$ cat src/rtl/cpu_types_pkg.sv
// Shared CPU types: word, RAM handshake state and the memory responder FSM state.
package cpu_types_pkg;
  localparam int WORD_W = 32;

  typedef logic [WORD_W-1:0] word_t;

  typedef enum logic [1:0] {
    FREE   = 2'd0,
    BUSY   = 2'd1,
    ACCESS = 2'd2,
    ERROR  = 2'd3
  } ramstate_t;

  typedef enum logic [1:0] {
    IDLE   = 2'd0,
    IFETCH = 2'd1,
    DACC   = 2'd2,
    RESP   = 2'd3
  } rsp_state_t;
endpackage

$ cat src/rtl/iline_buffer.sv
// One-entry instruction buffer: tag/data/valid with fill, address invalidate,
// flush and a combinational hit on the lookup address.
module iline_buffer
  import cpu_types_pkg::*;
#(
  parameter bit EN = 1'b1
) (
  input  logic  CLK,
  input  logic  RST,
  input  logic  fill,
  input  word_t fill_addr,
  input  word_t fill_data,
  input  logic  fill_valid,
  input  logic  inval,
  input  word_t inval_addr,
  input  logic  flush,
  input  word_t lookup_addr,
  output logic  hit,
  output word_t hit_data
);
  word_t tag_q, data_q;
  logic  valid_q;

  always_ff @(posedge CLK) begin
    if (RST) begin
      tag_q   <= '0;
      data_q  <= '0;
      valid_q <= 1'b0;
    end else begin
      if (fill) begin
        tag_q  <= fill_addr;
        data_q <= fill_data;
      end
      // flush wins over a same-cycle fill so a halted core never sees stale lines
      if (flush)
        valid_q <= 1'b0;
      else if (fill)
        valid_q <= fill_valid;
      else if (inval && (inval_addr == tag_q))
        valid_q <= 1'b0;
    end
  end

  assign hit      = EN && valid_q && (tag_q == lookup_addr);
  assign hit_data = data_q;
endmodule

$ cat src/rtl/dp_mem_responder.sv
// Memory-side responder: arbitrates fetch/load/store onto one RAM port (data first),
// waits out RAM latency and returns one-cycle ihit/dhit pulses.
module dp_mem_responder
  import cpu_types_pkg::*;
#(
  parameter word_t ERR_WORD = 32'hBAD1BAD1,
  parameter bit    IBUF_EN  = 1'b1
) (
  input  logic      CLK,
  input  logic      RST,
  input  logic      halt,
  input  logic      imemREN,
  input  word_t     imemaddr,
  input  logic      dmemREN,
  input  logic      dmemWEN,
  input  word_t     dmemaddr,
  input  word_t     dmemstore,
  output logic      ihit,
  output word_t     imemload,
  output logic      dhit,
  output word_t     dmemload,
  output logic      ramREN,
  output logic      ramWEN,
  output word_t     ramaddr,
  output word_t     ramstore,
  input  word_t     ramload,
  input  ramstate_t ramstate,
  output logic      err
);
  rsp_state_t state, nxt;
  word_t      addr_q, sdata_q, load_q;
  logic       is_store_q, is_ifetch_q, err_q;

  logic  dreq, ireq, ram_done, ram_err, buf_hit;
  word_t buf_data;

  assign dreq     = dmemREN | dmemWEN;
  assign ireq     = imemREN & ~halt;
  assign ram_err  = (ramstate == ERROR);
  assign ram_done = (ramstate == ACCESS) | ram_err;

  iline_buffer #(.EN(IBUF_EN)) u_ibuf (
    .CLK        (CLK),
    .RST        (RST),
    .fill       ((state == IFETCH) && ram_done),
    .fill_addr  (addr_q),
    .fill_data  (ram_err ? ERR_WORD : ramload),
    .fill_valid (~ram_err),
    .inval      ((state == DACC) && ram_done && is_store_q),
    .inval_addr (addr_q),
    .flush      (halt),
    .lookup_addr(imemaddr),
    .hit        (buf_hit),
    .hit_data   (buf_data)
  );

  always_ff @(posedge CLK) begin
    if (RST) begin
      state       <= IDLE;
      addr_q      <= '0;
      sdata_q     <= '0;
      load_q      <= '0;
      is_store_q  <= 1'b0;
      is_ifetch_q <= 1'b0;
      err_q       <= 1'b0;
    end else begin
      state <= nxt;
      case (state)
        IDLE: begin
          if (dreq) begin
            // load+store together is served as a store
            addr_q      <= dmemaddr;
            sdata_q     <= dmemWEN ? dmemstore : '0;
            is_store_q  <= dmemWEN;
            is_ifetch_q <= 1'b0;
          end else if (ireq) begin
            addr_q      <= imemaddr;
            is_store_q  <= 1'b0;
            is_ifetch_q <= 1'b1;
            if (buf_hit) load_q <= buf_data;
          end
        end
        DACC, IFETCH: begin
          if (ram_done) begin
            if (is_store_q)   load_q <= '0;
            else if (ram_err) load_q <= ERR_WORD;
            else              load_q <= ramload;
            if (ram_err) err_q <= 1'b1;
          end
        end
        default: ;
      endcase
    end
  end

  always_comb begin
    nxt = state;
    case (state)
      IDLE: begin
        if (dreq)                 nxt = DACC;
        else if (ireq && buf_hit) nxt = RESP;
        else if (ireq)            nxt = IFETCH;
      end
      DACC, IFETCH: if (ram_done) nxt = RESP;
      RESP:                       nxt = IDLE;
      default:                    nxt = IDLE;
    endcase
  end

  always_comb begin
    ihit     = (state == RESP) &&  is_ifetch_q;
    dhit     = (state == RESP) && !is_ifetch_q;
    imemload = ihit ? load_q : '0;
    dmemload = dhit ? load_q : '0;
    ramREN   = (state == IFETCH) || ((state == DACC) && !is_store_q);
    ramWEN   = (state == DACC) && is_store_q;
    ramaddr  = (state == IFETCH || state == DACC) ? addr_q : '0;
    ramstore = ramWEN ? sdata_q : '0;
    err      = err_q;
  end
endmodule

$ cat config.mk
export PLATFORM = asap7
export DESIGN_NAME = dp_mem_responder
export DESIGN_NICKNAME = d
export VERILOG_FILES = /design/src/rtl/cpu_types_pkg.sv /design/src/rtl/iline_buffer.sv /design/src/rtl/dp_mem_responder.sv
export SDC_FILE = /design/constraint.sdc
export NUM_CORES = 1
export LEC_CHECK = 0
export BUFFER_PORTS_ARGS = -buffer_cell BUFx2_ASAP7_75t_R
export CAP_MARGIN = 5
export CORE_MARGIN = 1
export CORE_UTILIZATION = 50
export CORNER = WC
export CTS_CLUSTER_SIZE = 28
export DETAILED_ROUTE_END_ITERATION = 16
export PLACE_DENSITY = 0.81
export SLEW_MARGIN = 10
export SYNTH_ARGS = -nofsm -noshare
export SYNTH_HDL_FRONTEND = slang
export SYNTH_HIERARCHICAL = 1
export SYNTH_MINIMUM_KEEP_SIZE = 0
export SYNTH_SLANG_ARGS = --single-unit
$ cat constraint.sdc
# times in ps, capacitances in fF
create_clock -name CLK -period 585 [get_ports CLK]
set_clock_uncertainty 5 [all_clocks]
set_input_delay 58.5 -clock CLK [delete_from_list [all_inputs] [get_ports CLK]]
set_output_delay 58.5 -clock CLK [all_outputs]
set_load 1 [all_outputs]
Word level (Yosys, flattened, before mapping)
Cells that the tools add are included.
{"block": "op_classes", "n_div": 0, "multipliers": 0, "muxes": 25, "order_cmp": 0, "add_sub_neg": 0, "reduce_logical": 25, "n_shift": 0, "n_eq_ne": 12, "n_bitwise": 5}
{"cell": "32-bit 2-to-1 mux", "count": 13}
{"cell": "32-bit == test", "count": 2}
{"cell": "32-bit one-hot mux with 2 select lines", "count": 1}
{"cell": "1-bit logical AND", "count": 10}
{"cell": "2-bit == test (second input constant)", "count": 4}
{"cell": "2-bit 2-to-1 mux", "count": 4}
{"cell": "2-bit inequality test (second input constant)", "count": 4}
{"cell": "1-bit 2-to-1 mux", "count": 6}
{"cell": "2-bit one-hot mux with 3 select lines", "count": 1}
{"cell": "2-bit AND reduction", "count": 3}
{"cell": "2-bit nonzero test", "count": 3}
{"cell": "5-bit AND reduction", "count": 1}
{"cell": "4-bit inequality test (second input constant)", "count": 1}
{"cell": "2-bit OR reduction", "count": 2}
{"cell": "3-bit AND reduction", "count": 1}
{"cell": "2-bit by 1-bit == test with 1-bit output (second input constant)", "count": 1}
{"cell": "1-bit zero test", "count": 2}
{"cell": "2-bit zero test", "count": 1}
{"cell": "1-bit logical OR", "count": 2}
{"cell": "1-bit inverter", "count": 2}
{"cell": "1-bit bitwise OR", "count": 2}
{"cell": "1-bit bitwise AND", "count": 1}
{"block": "word_totals", "rom_bits": 0, "in_bits": 136, "ram_bits": 0, "mem_count": 0, "latch_bits": 0, "regBits": 166}

Longest topological paths before layout
Gate-level depths: netlist (run 1).
{"block": "logic_depth", "word_depth": 7, "ltp_mapped": 12}

Hierarchy
The synthesis (run 1) kept the hierarchy.
{"mod": "dp_mem_responder", "cells_each": 783, "seq_area_each_um2": 29.452, "area_each_um2": 92.627, "instances": 1}
{"mod": "iline_buffer", "cells_each": 407, "seq_area_each_um2": 18.954, "area_each_um2": 52.415, "instances": 1}

Worst setup path before layout (run 1)
OpenSTA, ideal clock, no wires.
{"block": "synth_timing", "path_kind": "reg-to-reg", "from": "register u_ibuf.tag_q[7]", "to": "register load_q[1]", "synth_period_minus_slack_ps": 567.0, "path_stages_with_launch": 10, "setup_slack_ps": 18.0, "setup_time_ps": 7.9, "t_required_ps": 572.1, "t_arrival_ps": 554.1, "path_cell_list": "DFFHQNx1 > XNOR2x2 > OR4x1 > OR5x1 > NOR3x1 > AND5x2 > NOR3x2 > BUFx4f > OA211x2 > BUFx6f"}
{"block": "synth_via", "elab_chain_len": 4}
{"element": "from (decl)", "line_no": "iline_buffer.sv:21", "source": "word_t tag_q, data_q;"}
{"element": "from (signal assigned)", "line_no": "iline_buffer.sv:31", "source": "tag_q <= fill_addr;"}
{"element": "32-bit == test", "line_no": "iline_buffer.sv:44", "source": "assign hit = EN && valid_q && (tag_q == lookup_addr);"}
{"element": "1-bit logical AND", "line_no": "iline_buffer.sv:44"}
{"element": "via buf_hit", "line_no": "dp_mem_responder.sv:34", "source": "logic dreq, ireq, ram_done, ram_err, buf_hit;"}
{"element": "2-bit inequality test (no line)"}
{"element": "5-bit AND reduction (no line)"}
{"element": "to (signal assigned)", "line_no": "dp_mem_responder.sv:80", "source": "if (buf_hit) load_q <= buf_data;"}
{"element": "to (signal assigned)", "line_no": "dp_mem_responder.sv:87", "source": "else load_q <= ramload;"}
{"element": "to (decl)", "line_no": "dp_mem_responder.sv:31", "source": "word_t addr_q, sdata_q, load_q;"}
The timed path passes the listed nets, and every way through them passes these cells.
A chain may end at the register's enable or synchronous reset.

Worst setup path in the final report (run 1)
{"block": "layout_timing", "from": "register u_ibuf.tag_q[8]", "to": "register load_q[14]"}
The elaborated chain is that of the path after synthesis.

==> metrics.log, run 1 <==
[metrics] status: finished, final reports clean
[metrics] Iteration-0 DRC Markers: 207
[metrics] cell depth of the worst flop-to-flop path: 9
[metrics] static leakage power: 2210 nW
[metrics] Adder-Cell Fraction of Synth Area: 0%
[metrics] clock latency on the worst-skew pair: 127 ps
[metrics] smallest setup slack after layout: 19.3 ps
[metrics] count of pins on the block boundary: 269
[metrics] Via-to-Cell Ratio: 7.11
[metrics] layout-stage area growth over the synthesis result: 18.7%
[metrics] wire length on M4: 380 um
[metrics] CTS clk-pin slew, worst paths: 27 ps
[metrics] startpoint of the worst-slack reg-to-reg timing path: u_ibuf/tag_q[8]
[metrics] Horiz. Die Dim: 19.0 um
[metrics] headroom to the max-slew limit: 30.1%
[metrics] worst IR drop on VDD: 1830 uV
[metrics] vias in the first global route: 10.5k
[metrics] Max Transition Viols Final: 0
[metrics] Final Cycle Share: 96.7%
[metrics] residual DRC count: 0
[metrics] first-pass iteration count of the detailed router: 6
[metrics] maximum net fanout on the critical path: 20
[metrics] Worst-Margin Slew: 224 ps
[metrics] HPWL Detailed: 2490 um
[metrics] cell type contributing the most total cell area after synthesis: DFFHQNx1_ASAP7_75t_R
[metrics] fmax: 1.77 GHz
[metrics] count of yosys warnings during synthesis: 33
[metrics] startpoint class of the critical path: register
[metrics] final wirelength: 3480 um
[metrics] most common library cells after synthesis: 166 x DFFHQNx1_ASAP7_75t_R, 143 x NOR2x1_ASAP7_75t_R, 138 x INVx1_ASAP7_75t_R
[metrics] wire length the detailed router placed on M2: 1250 um
[metrics] per-cell routed wire length: 2.17 um
[metrics] Detail Route M3 WL: 1670 um
[metrics] Final GP Congestion: 0.594
[metrics] register-to-register setup slack: 19 ps
[metrics] Setup Slack @ Placement: 27.4 ps
[metrics] most repeated cell in the gate-level netlist after synthesis: DFFHQNx1_ASAP7_75t_R
[metrics] clock buffer depth: 2
[metrics] clock sink total: 166
[metrics] depth of the worst hold-timing path: 4
[metrics] post-synthesis cell type count: 35
[metrics] Total Die Area: 362 um^2
[metrics] share of the synthesized area in the top cell type: 33.4%
[metrics] Final Net Count: 1601
[metrics] largest family of logic cells by synthesized area: simple AND/OR/NAND/NOR gates
[metrics] hold violation total from the final report: 0
[metrics] cell area after layout: 172 um^2
[metrics] crit path time final: 566 ps
[metrics] simple-gate share of the synthesized area: 29.6%
[metrics] startpoint of the most critical hold path: dmemaddr[22]
[metrics] Die Ht: 19.0 um
[metrics] number of max-cap violations: 0
[metrics] final core occ: 60.6%
[metrics] standard-cell row count: 62
[metrics] RSZ-0062 raised after global routing: no
[metrics] power per cell area: 4260 nW/um^2
[metrics] Cells after Synth: 1190
[metrics] top post-synthesis cells by area: DFFHQNx1_ASAP7_75t_R 33%, NOR2x1_ASAP7_75t_R 8.6%, NAND2x1_ASAP7_75t_R 7.9%, OA21x2_ASAP7_75t_R 4.9%, AO22x1_ASAP7_75t_R 4.5%
[metrics] path category of the worst min-delay check: input pin to register
[metrics] share of synthesized area occupied by flip-flops and latches: 33.4%
[metrics] Hold Path End: addr_q[22]
[metrics] routed via count: 11.4k
[metrics] aggregate global-route resource usage: 11.4%
[metrics] proportion of register bits with asynchronous set or reset after synthesis: 0%
[metrics] XOR/XNOR share of the synthesized area: 4.75%
[metrics] cts bufs inserted: 17
[metrics] area fraction in compound gates after synthesis: 20.1%
[metrics] number of buffer cells added on primary ports: 268
[metrics] kind of capture point of the worst setup path: register
[metrics] Arrival @ worst endpoint: 664 ps
[metrics] TritonCTS clock tree: done
[metrics] final global-route overflow total: 0
[metrics] Synth Net Count: 1326
[metrics] clock tree root buffer cell: BUFx4_ASAP7_75t_R
[metrics] pin count of the biggest net entering global routing: 66
[metrics] number of flip-flops and latches in the synthesized netlist: 166
[metrics] number of antenna diodes: 0
[metrics] DP Area: 160 um^2
[metrics] Setup TNS Final: 0 ps
[metrics] proportion of layout cells with a drive suffix above 1: 40.9%
[metrics] core region area: 284 um^2
[metrics] Synth Area per Inst: 0.122 um^2
[metrics] overall power of the completed layout: 0.733 mW
[metrics] total standard cell area after synthesis: 145 um^2
[metrics] Filler Cells Inserted: 1481
[metrics] path type of the worst setup path: register to register
[metrics] total setup violations reported at the end of the flow: 0
[metrics] predominant post-synthesis flop cell: DFFHQNx1_ASAP7_75t_R
[metrics] number of levels the H-tree was split into: 4
[metrics] Starting Density: 51.1%
[metrics] first-pass GRT wire length: 5330 um
[metrics] remaining antenna violation count: 0
[metrics] Crit Reg-Reg Endpoint: load_q[14]
[metrics] required time worst endpoint: 683 ps
-- metal layers --
layer / GRT usage, % / part of all wire (%) / vias to the layer above
M1: - / - / 4458
M2: 25.0 / 36 / 5958
M3: 22.9 / 48 / 795
M4: 3.99 / 11 / 171
M5: 3.73 / 5.0 / 0
M6: 0 / 0 / 0
M7: 0 / 0 / -
-- sequential cells by signal, indices dropped and copies added, names as in the netlist --
name / count
addr_q: 32
err: 1
is_ifetch_q: 1
is_store_q: 1
load_q: 32
sdata_q: 32
state: 2
u_ibuf/hit_data: 32
u_ibuf/tag_q: 32
u_ibuf/valid_q: 1
-- repair_timing --
| action | in CTS | in global routing |
|---|---|---|
| hold buffers | 67 | 15 |
| gates resized for setup | 1 | 2 |
| pin swaps | 0 | 1 |
| setup endpoints to repair | 30 | 48 |
| hold endpoints to repair | 57 | 15 |
| setup buffers | 0 | 2 |
-- logic make-up after synthesis --
group,count (synthesis)
simple gates,470
buf+inv,267
compound gates,245
flops,166
xor+xnor,42
-- cells in the final DEF (no fill, tap or decap), types with 5 or more instances in the layout --
master,count
XNOR2x2_ASAP7_75t_R,30
OA21x2_ASAP7_75t_R,69
XNOR2x1_ASAP7_75t_R,11
AND4x1_ASAP7_75t_R,32
OR5x1_ASAP7_75t_R,5
BUFx10_ASAP7_75t_R,16
INVx1_ASAP7_75t_R,138
BUFx2_ASAP7_75t_R,371
AO22x1_ASAP7_75t_R,50
DFFHQNx1_ASAP7_75t_R,165
BUFx5_ASAP7_75t_R,5
OAI22x1_ASAP7_75t_R,7
OR4x1_ASAP7_75t_R,45
OA211x2_ASAP7_75t_R,32
AND3x1_ASAP7_75t_R,58
NAND2x1_ASAP7_75t_R,131
AND2x2_ASAP7_75t_R,47
AOI211x1_ASAP7_75t_R,32
AO21x1_ASAP7_75t_R,48
NOR2x1_ASAP7_75t_R,142
-- per-stage QoR --
| step | hold slack, ps | instances |
|---|---|---|
| final | 4.04 | 1600 |
| after CTS | 0.476 | 1583 |
| after floorplan | 65.0 | 1190 |
| after detailed placement | 79.9 | 1486 |
| after global routing | 0.192 | 1600 |
| after global placement | 80.0 | 1486 |
-- worst max-delay path: stages (launching register included) --
cell and delay, ps:
DFFHQNx1_ASAP7_75t_R 99, NOR2x1_ASAP7_75t_R 30, AO21x1_ASAP7_75t_R 37, OR5x1_ASAP7_75t_R 73
OR4x1_ASAP7_75t_R 59, NOR3x1_ASAP7_75t_R 30, AND5x2_ASAP7_75t_R 73, BUFx5_ASAP7_75t_R 56
OR4x1_ASAP7_75t_R 35, OA211x2_ASAP7_75t_R 39
-- area by class of cell --
type                       count  area, um^2  share of cell area, %
tap                          124        3.62                   2.10
clock inverter                 5       0.700                  0.407
inverter                     138        6.04                   3.51
timing repair buffer         385        28.7                   16.7
clock buffer                  25        5.58                   3.24
sequential                   166        48.4                   28.1
multi-input combinational    757        79.1                   46.0
-- power by group --
part,leakage (nW),switching (mW),internal [mW]
Combinational,1640,0.0834,0.0791
Sequential,440,0.0115,0.291
Clock,125,0.103,0.162
Total,2210,0.198,0.532
-- worst max-delay path by stage --
stage | from | endpoint | slack, ps | cells after the start
5_1_grt | u_ibuf/tag_q[8] | load_q[3] | 0.9 | 8
3_3_place_gp | u_ibuf/tag_q[10] | load_q[18] | 31 | 9
2_1_floorplan | u_ibuf/tag_q[7] | load_q[1] | 18 | 9
3_5_place_dp | u_ibuf/tag_q[8] | load_q[14] | 27 | 9
4_1_cts | state[1] | ramaddr[1] | 11 | 5
6_report | u_ibuf/tag_q[8] | load_q[14] | 19 | 9
No activity file was read; power rests on OpenSTA's default activity.
==> run 2, diff against run 1 <==
--- a/config.mk
+++ b/config.mk
@@ -13,6 +13,7 @@
 export CTS_CLUSTER_SIZE = 28
 export DETAILED_ROUTE_END_ITERATION = 16
 export PLACE_DENSITY = 0.81
+export RECOVER_POWER = 25
 export SLEW_MARGIN = 10
 export SYNTH_ARGS = -nofsm -noshare
 export SYNTH_HDL_FRONTEND = slang
==> run 2 against run 1 <==
Non-clock buffer count is the same. Cell count is the same. Highest routed layer unchanged. The flow now finishes with violations (max-slew violations). Core utilization is essentially flat. Cell area is essentially flat. First-iteration DRC count grew 0.48%. Count of clock-buffer cells in the layout is the same. Setup slack lost 2.0 ps. Via count shrank 0.79%. Sequential power is essentially flat. Largest power group unchanged. Worst hold slack lost 0.78 ps.
==> metrics.log, run 2 (synthesis results as in run 1) <==
[metrics] post-route non-filler standard cell count: 1600 (unchanged)
[metrics] commonest non-fill, non-tap cells in the layout: 373 x BUFx2_ASAP7_75t_R, 165 x DFFHQNx1_ASAP7_75t_R, 142 x NOR2x1_ASAP7_75t_R, 138 x INVx1_ASAP7_75t_R, 131 x NAND2x1_ASAP7_75t_R (was 371 x BUFx2_ASAP7_75t_R, 165 x DFFHQNx1_ASAP7_75t_R, 142 x NOR2x1_ASAP7_75t_R, 138 x INVx1_ASAP7_75t_R, 131 x NAND2x1_ASAP7_75t_R)
[metrics] Max Transition Viols Final: 65 (was 0)
[metrics] Filler Cells Inserted: 1481 (unchanged)
[metrics] clock tree root buffer cell: BUFx4_ASAP7_75t_R (unchanged)
[metrics] count of pins on the block boundary: 269 (unchanged)
[metrics] path type of the worst setup path: register to register (unchanged)
[metrics] routing layer with the top usage in global route: M2 (unchanged)
[metrics] routed via count: 11.3k (was 11.4k)
[metrics] TritonCTS clock tree: done (unchanged)
[metrics] Setup Slack @ Placement: 27.4 ps (unchanged)
[metrics] CTS clk-pin slew, worst paths: 28 ps (was 27 ps)
[metrics] HPWL Detailed: 2490 um (unchanged)
[metrics] maximum net fanout on the critical path: 20 (unchanged)
[metrics] Starting Density: 51.1% (unchanged)
[metrics] first-pass iteration count of the detailed router: 4 (was 6)
[metrics] final global-route overflow total: 0 (unchanged)
[metrics] path category of the worst min-delay check: input pin to register (unchanged)
[metrics] failing checks: max-slew violations
[metrics] kind of capture point of the worst setup path: register (unchanged)
[metrics] Via-to-Cell Ratio: 7.06 (was 7.11)
[metrics] cell-by-cell listing of the critical path: NOR2x1 > AO21x1 > OR5x1 > OR4x1 > NOR3x1 > AND5x2 > BUFx5 > OR4x1 > OA211x2 (unchanged)
[metrics] Die Ht: 19.0 um (unchanged)
[metrics] count of buffer and inverter cells on the critical path: 1 (unchanged)
[metrics] fraction of M3 tracks used by global routing: 22.9% (unchanged)
[metrics] clock buffer depth: 2 (unchanged)
[metrics] Final Cycle Share: 97.0% (was 96.7%)
[metrics] number of cells after detailed placement: 1486 (unchanged)
[metrics] layout-stage area growth over the synthesis result: 18.6% (was 18.7%)
[metrics] headroom to the max-slew limit: -20.9% (was 30.1%)
[metrics] Global Route M2 Usage: 25.0% (unchanged)
[metrics] required time worst endpoint: 683 ps (about the same)
[metrics] Iteration-0 DRC Markers: 208 (was 207)
[metrics] Worst-Margin Slew: 387 ps (was 224 ps)
[metrics] number of antenna diodes: 0 (unchanged)
[metrics] DP Area: 160 um^2 (unchanged)
[metrics] final core occ: 60.6% (about the same)
[metrics] hold violation total from the final report: 0 (unchanged)
[metrics] worst IR drop on VDD: 1830 uV (about the same)
[metrics] number of buffer cells added on primary ports: 268 (unchanged)
[metrics] Final Net Count: 1601 (unchanged)
[metrics] Total Die Area: 362 um^2 (unchanged)
[metrics] power per cell area: 4260 nW/um^2 (about the same)
[metrics] first-pass GRT wire length: 5330 um (unchanged)
[metrics] cts bufs inserted: 17 (unchanged)
[metrics] proportion of layout cells with a drive suffix above 1: 40.9% (unchanged)
[metrics] startpoint class of the critical path: register (unchanged)
[metrics] Horiz. Die Dim: 19.0 um (unchanged)
[metrics] cell area after layout: 172 um^2 (about the same)
[metrics] number of levels the H-tree was split into: 4 (unchanged)
[metrics] crit path time final: 568 ps (was 566 ps)
[metrics] Final GP Congestion: 0.594 (unchanged)
[metrics] number of max-cap violations: 0 (unchanged)
[metrics] clock sink total: 166 (unchanged)
[metrics] vias in the first global route: 10.5k (unchanged)
[metrics] core region area: 284 um^2 (unchanged)
[metrics] Post-Route Hold Slack: 3.26 ps (was 4.04 ps)
[metrics] Setup TNS Final: 0 ps (unchanged)
[metrics] smallest setup slack after layout: 17.3 ps (was 19.3 ps)
[metrics] overall power of the completed layout: 0.733 mW (about the same)
[metrics] Slowest-stage cell, CP: DFFHQNx1_ASAP7_75t_R (unchanged)
[metrics] family with the most delay on the worst path: simple AND/OR/NAND/NOR gates (unchanged)
[metrics] delay contributed by the slowest stage of the critical path: 100 ps (was 99 ps)
[metrics] fmax: 1.76 GHz (was 1.77 GHz)
[metrics] remaining antenna violation count: 0 (unchanged)
[metrics] total setup violations reported at the end of the flow: 0 (unchanged)
[metrics] aggregate global-route resource usage: 11.4% (unchanged)
[metrics] standard-cell row count: 62 (unchanged)
[metrics] static leakage power: 2200 nW (was 2210 nW)
[metrics] clock latency on the worst-skew pair: 127 ps (about the same)
[metrics] cell seen most often among critical-path stages: OR4x1_ASAP7_75t_R (unchanged)
[metrics] Arrival @ worst endpoint: 666 ps (was 664 ps)
[metrics] status: finished with violations (was finished, final reports clean)
[metrics] final wirelength: 3480 um (about the same)
[metrics] RSZ-0062 raised after global routing: no (unchanged)
[metrics] most frequent standard cell in the layout excluding fill and tap cells: BUFx2_ASAP7_75t_R (unchanged)
[metrics] per-cell routed wire length: 2.17 um (about the same)
[metrics] residual DRC count: 0 (unchanged)
[metrics] pin count of the biggest net entering global routing: 66 (unchanged)
[metrics] global-route M4 utilization: 3.99% (unchanged)
[run 2: cell types whose count changed in the layout (fill, tap and decap cells not counted)]
cell and delta:
BUFx5_ASAP7_75t_R -1, BUFx6f_ASAP7_75t_R -1, BUFx2_ASAP7_75t_R +2
[run 2: report_power, final]
| group | switching (mW) | internal [mW] |
|---|---|---|
| Sequential | 0.0115 | 0.291 |
| Clock | 0.104 | 0.162 |
| Combinational | 0.0833 | 0.0792 |
| Total | 0.198 | 0.532 |
[run 2: layout make-up]
class | count | area (um^2) | share of cell area [%]
clock inverter | 5 | 0.700 | 0.407
tap | 124 | 3.62 | 2.10
inverter | 138 | 6.04 | 3.51
sequential | 166 | 48.4 | 28.2
timing repair buffer | 385 | 28.5 | 16.6
clock buffer | 25 | 5.58 | 3.25
multi-input combinational | 757 | 79.1 | 46.0
[run 2: path summary, 6_finish.rpt]
kind	cells after the start	to	slack [ps]	start
worst max register to register	9	load_q[14]	17	u_ibuf/tag_q[8]
worst min register to register	1	addr_q[16]	80	addr_q[16]
worst max-delay path	9	load_q[14]	17	u_ibuf/tag_q[8]
worst min-delay path	4	addr_q[22]	3	dmemaddr[22]
[run 2: what timing repair did]
item / in CTS / in global routing
setup buffers: 0 / 2
endpoints found under the setup margin: 30 / 48
cloned: 0 / 0
pin swaps: 0 / 1
hold buffers: 67 / 15
resized for setup: 1 / 2
hold endpoints to repair: 57 / 15
[run 2: layer usage]
metal  share of wire (%)  routed length (um)
M7                     0                   0
M6                     0                   0
M5                   5.1                 179
M4                    11                 379
M3                    48                1670
M2                    36                1250
[run 2: tightest hold or removal path: cells and delay by family]
| family | cells | cell delay (ps) |
|---|---|---|
| and+or+nand+nor | 2 | 37 |
| buffers and inverters | 1 | 20 |
| AOI/OAI and AO/OA | 1 | 15 |
==> run 3, diff against run 2 <==
==> constraint.sdc (replaced) <==
# times in ps, capacitances in fF
create_clock -name CLK -period 585 [get_ports CLK]
set_clock_uncertainty 5 [all_clocks]
set_input_delay 175.5 -clock CLK [delete_from_list [all_inputs] [get_ports CLK]]
set_output_delay 175.5 -clock CLK [all_outputs]
set_load 1 [all_outputs]
==> run 3 against run 2 <==
The run ends with negative setup slack unresolved. Total power rose by 4.7%. Critical path depth fell by 4. Combinational power rose by 13%. Sequential share of layout area fell by 1.0 points. Critical endpoint is now ramstore[5]. Cell count fell by 1.8%. Core utilization rose by 2.3 points.
==> metrics.log, run 3 (synthesis results as in run 1) <==
[metrics] status: finished with violations (unchanged)
[metrics] failing checks: negative setup slack (was max-slew violations)
[metrics] path category of the worst min-delay check: input pin to register (unchanged)
[metrics] clock latency on the worst-skew pair: 127 ps (about the same)
[metrics] standard-cell row count: 62 (unchanged)
[metrics] Final GP Congestion: 0.589 (was 0.594)
[metrics] Iteration-0 DRC Markers: 220 (was 208)
[metrics] per-cell routed wire length: 2.30 um (was 2.17 um)
[metrics] static leakage power: 2540 nW (was 2200 nW)
[metrics] cell-by-cell listing of the critical path: BUFx6f > OR3x2 > BUFx6f > NOR2x1 > BUFx3 (was NOR2x1 > AO21x1 > OR5x1 > OR4x1 > NOR3x1 > AND5x2 > BUFx5 > OR4x1 > OA211x2)
[metrics] startpoint of the most critical hold path: dmemstore[16] (was dmemaddr[22])
[metrics] residual DRC count: 0 (unchanged)
[metrics] cts bufs inserted: 17 (unchanged)
[metrics] cell seen most often among critical-path stages: BUFx6f_ASAP7_75t_R (was OR4x1_ASAP7_75t_R)
[metrics] TritonCTS clock tree: done (unchanged)
[metrics] number of levels the H-tree was split into: 4 (unchanged)
[metrics] Die Ht: 19.0 um (unchanged)
[metrics] number of max-cap violations: 0 (unchanged)
[metrics] Total Die Area: 362 um^2 (unchanged)
[metrics] commonest non-fill, non-tap cells in the layout: 222 x BUFx2_ASAP7_75t_R, 165 x DFFHQNx1_ASAP7_75t_R, 136 x INVx1_ASAP7_75t_R, 131 x NAND2x1_ASAP7_75t_R, 119 x NOR2x1_ASAP7_75t_R (was 373 x BUFx2_ASAP7_75t_R, 165 x DFFHQNx1_ASAP7_75t_R, 142 x NOR2x1_ASAP7_75t_R, 138 x INVx1_ASAP7_75t_R, 131 x NAND2x1_ASAP7_75t_R)
[metrics] proportion of layout cells with a drive suffix above 1: 41.6% (was 40.9%)
[metrics] HPWL Detailed: 2540 um (was 2490 um)
[metrics] total setup violations reported at the end of the flow: 130 (was 0)
[metrics] register-to-register setup slack: 16 ps (was 17 ps)
[metrics] clock sink total: 166 (unchanged)
[metrics] delay contributed by the slowest stage of the critical path: 88 ps (was 100 ps)
[metrics] aggregate global-route resource usage: 11.7% (was 11.4%)
[metrics] final wirelength: 3610 um (was 3480 um)
[metrics] Setup Slack @ Placement: -80.7 ps (was 27.4 ps)
[metrics] pin count of the biggest net entering global routing: 64 (was 66)
[metrics] clock buffer depth: 2 (unchanged)
[metrics] path type of the worst setup path: register to output pin (was register to register)
[metrics] required time worst endpoint: 405 ps (was 683 ps)
[metrics] Horiz. Die Dim: 19.0 um (unchanged)
[metrics] hold violation total from the final report: 0 (unchanged)
[metrics] routing layer with the top usage in global route: M2 (unchanged)
[metrics] Post-Route Hold Slack: 73.7 ps (was 3.26 ps)
[metrics] Via-to-Cell Ratio: 7.18 (was 7.06)
[metrics] Final Cycle Share: 105% (was 97.0%)
[metrics] Worst-Margin Slew: 298 ps (was 387 ps)
[metrics] final global-route overflow total: 0 (unchanged)
[metrics] fmax: 1.63 GHz (was 1.76 GHz)
[metrics] CTS clk-pin slew, worst paths: 25 ps (was 28 ps)
[metrics] Arrival @ worst endpoint: 435 ps (was 666 ps)
[metrics] crit path time final: 615 ps (was 568 ps)
[metrics] worst IR drop on VDD: 1960 uV (was 1830 uV)
[metrics] startpoint of the worst-slack reg-to-reg timing path: u_ibuf/tag_q[10] (was u_ibuf/tag_q[8])
[metrics] first-pass iteration count of the detailed router: 4 (unchanged)
[metrics] RSZ-0062 raised after global routing: yes (was no)
[metrics] count of pins on the block boundary: 269 (unchanged)
[metrics] clock tree root buffer cell: BUFx4_ASAP7_75t_R (unchanged)
[metrics] power per cell area: 4300 nW/um^2 (was 4260 nW/um^2)
[metrics] number of antenna diodes: 0 (unchanged)
[metrics] Starting Density: 51.1% (unchanged)
[metrics] fraction of M3 tracks used by global routing: 23.9% (was 22.9%)
[metrics] routed via count: 11.3k (about the same)
[metrics] Crit Reg-Reg Endpoint: load_q[24] (was load_q[14])
[metrics] number of buffer cells added on primary ports: 268 (unchanged)
[metrics] first-pass GRT wire length: 5410 um (was 5330 um)
[metrics] depth of the worst hold-timing path: 2 (was 4)
[metrics] Filler Cells Inserted: 1351 (was 1481)
[metrics] global-route M4 utilization: 3.89% (was 3.99%)
[metrics] vias in the first global route: 10.4k (was 10.5k)
[metrics] remaining antenna violation count: 0 (unchanged)
[metrics] Max Transition Viols Final: 0 (was 65)
[metrics] core region area: 284 um^2 (unchanged)
[metrics] family with the most delay on the worst path: buffers and inverters (was simple AND/OR/NAND/NOR gates)
[metrics] count of buffer and inverter cells on the critical path: 3 (was 1)
[metrics] cell depth of the worst flop-to-flop path: 9 (unchanged)
[metrics] # hold bufs at CTS: 0 (was 67)
[metrics] headroom to the max-slew limit: 6.91% (was -20.9%)
[metrics] Hold Path End: sdata_q[16] (was addr_q[22])
[metrics] startpoint class of the critical path: register (unchanged)
[metrics] maximum net fanout on the critical path: 8 (was 20)
[metrics] Global Route M2 Usage: 25.6% (was 25.0%)
[metrics] most frequent standard cell in the layout excluding fill and tap cells: BUFx2_ASAP7_75t_R (unchanged)
[metrics] layout-stage area growth over the synthesis result: 23.1% (was 18.6%)
[metrics] Final Net Count: 1571 (was 1601)
[metrics] smallest setup slack after layout: -30.3 ps (was 17.3 ps)
[metrics] Slowest-stage cell, CP: DFFHQNx1_ASAP7_75t_R (unchanged)
[metrics] kind of capture point of the worst setup path: output pin (was register)
-- run 3: changes by cell type in the layout (fill, tap and decap cells not counted), moves of 4 or more --
cell / delta
NOR2x2_ASAP7_75t_R: +23
BUFx6f_ASAP7_75t_R: +50
AND2x2_ASAP7_75t_R: -31
INVx5_ASAP7_75t_R: +4
BUFx2_ASAP7_75t_R: -151
AND2x4_ASAP7_75t_R: +31
BUFx3_ASAP7_75t_R: +68
NOR2x1_ASAP7_75t_R: -23
-- run 3: cell type report --
cell class                 count  area, um^2  area share [%]
multi-input combinational    758        82.4            46.2
clock buffer                  25        5.72            3.20
inverter                     138        6.09            3.41
tap                          124        3.62            2.03
timing repair buffer         354        31.4            17.6
sequential                   166        48.4            27.1
clock inverter                 7       0.758           0.425
-- run 3: metal layers --
metal / vias to the layer above / wire (um)
M7: - / 0
M6: 0 / 0
M5: 0 / 167
M4: 166 / 395
M3: 832 / 1760
M2: 5889 / 1290
M1: 4402 / -
-- run 3: worst max path at each step --
stage | start | endpoint | slack [ps] | cells after the start
final | state[1] | ramstore[5] | -30 | 5
after CTS | state[0] | imemload[6] | -24 | 5
after global placement | imemaddr[4] | load_q[29] | -77 | 9
after floorplan | imemaddr[4] | load_q[1] | -39 | 9
after detailed placement | imemaddr[4] | load_q[24] | -81 | 9
after global routing | state[1] | ramstore[5] | -47 | 5
-- run 3: worst reg2reg max path, stage delays in order (launching register included) --
cell and delay, ps:
DFFHQNx1_ASAP7_75t_R 101, NOR2x1_ASAP7_75t_R 30, AO21x1_ASAP7_75t_R 36, OR5x1_ASAP7_75t_R 73
OR4x1_ASAP7_75t_R 60, NOR3x1_ASAP7_75t_R 38, AND5x2_ASAP7_75t_R 82, BUFx6f_ASAP7_75t_R 48
OR4x1_ASAP7_75t_R 32, OA211x2_ASAP7_75t_R 40
-- run 3: per-stage QoR --
stage	cells	setup TNS [ps]	util (%)	instance area [um^2]	total power, mW
after detailed placement	1517	-2425	57.1	162	0.470
after floorplan	1190	-1183	-	145	0.445
after global placement	1517	-2392	57.1	162	0.469
final	1572	-2341	62.9	178	0.767
after CTS	1570	-2158	61.5	175	0.757
after global routing	1572	-4682	62.9	178	0.785
-- run 3: timing repair --
item | in CTS | in global routing
pin swaps | 4 | 3
gates cloned | 9 | 1
setup endpoints to repair | 131 | 132
gates resized for setup | 158 | 78
setup buffers | 12 | 1
-- run 3: report_power, final --
part           internal (mW)  total (mW)  switching (mW)
Sequential             0.291       0.304          0.0126
Clock                  0.169       0.278           0.109
Combinational         0.0923       0.185          0.0905
Total                  0.553       0.767           0.212
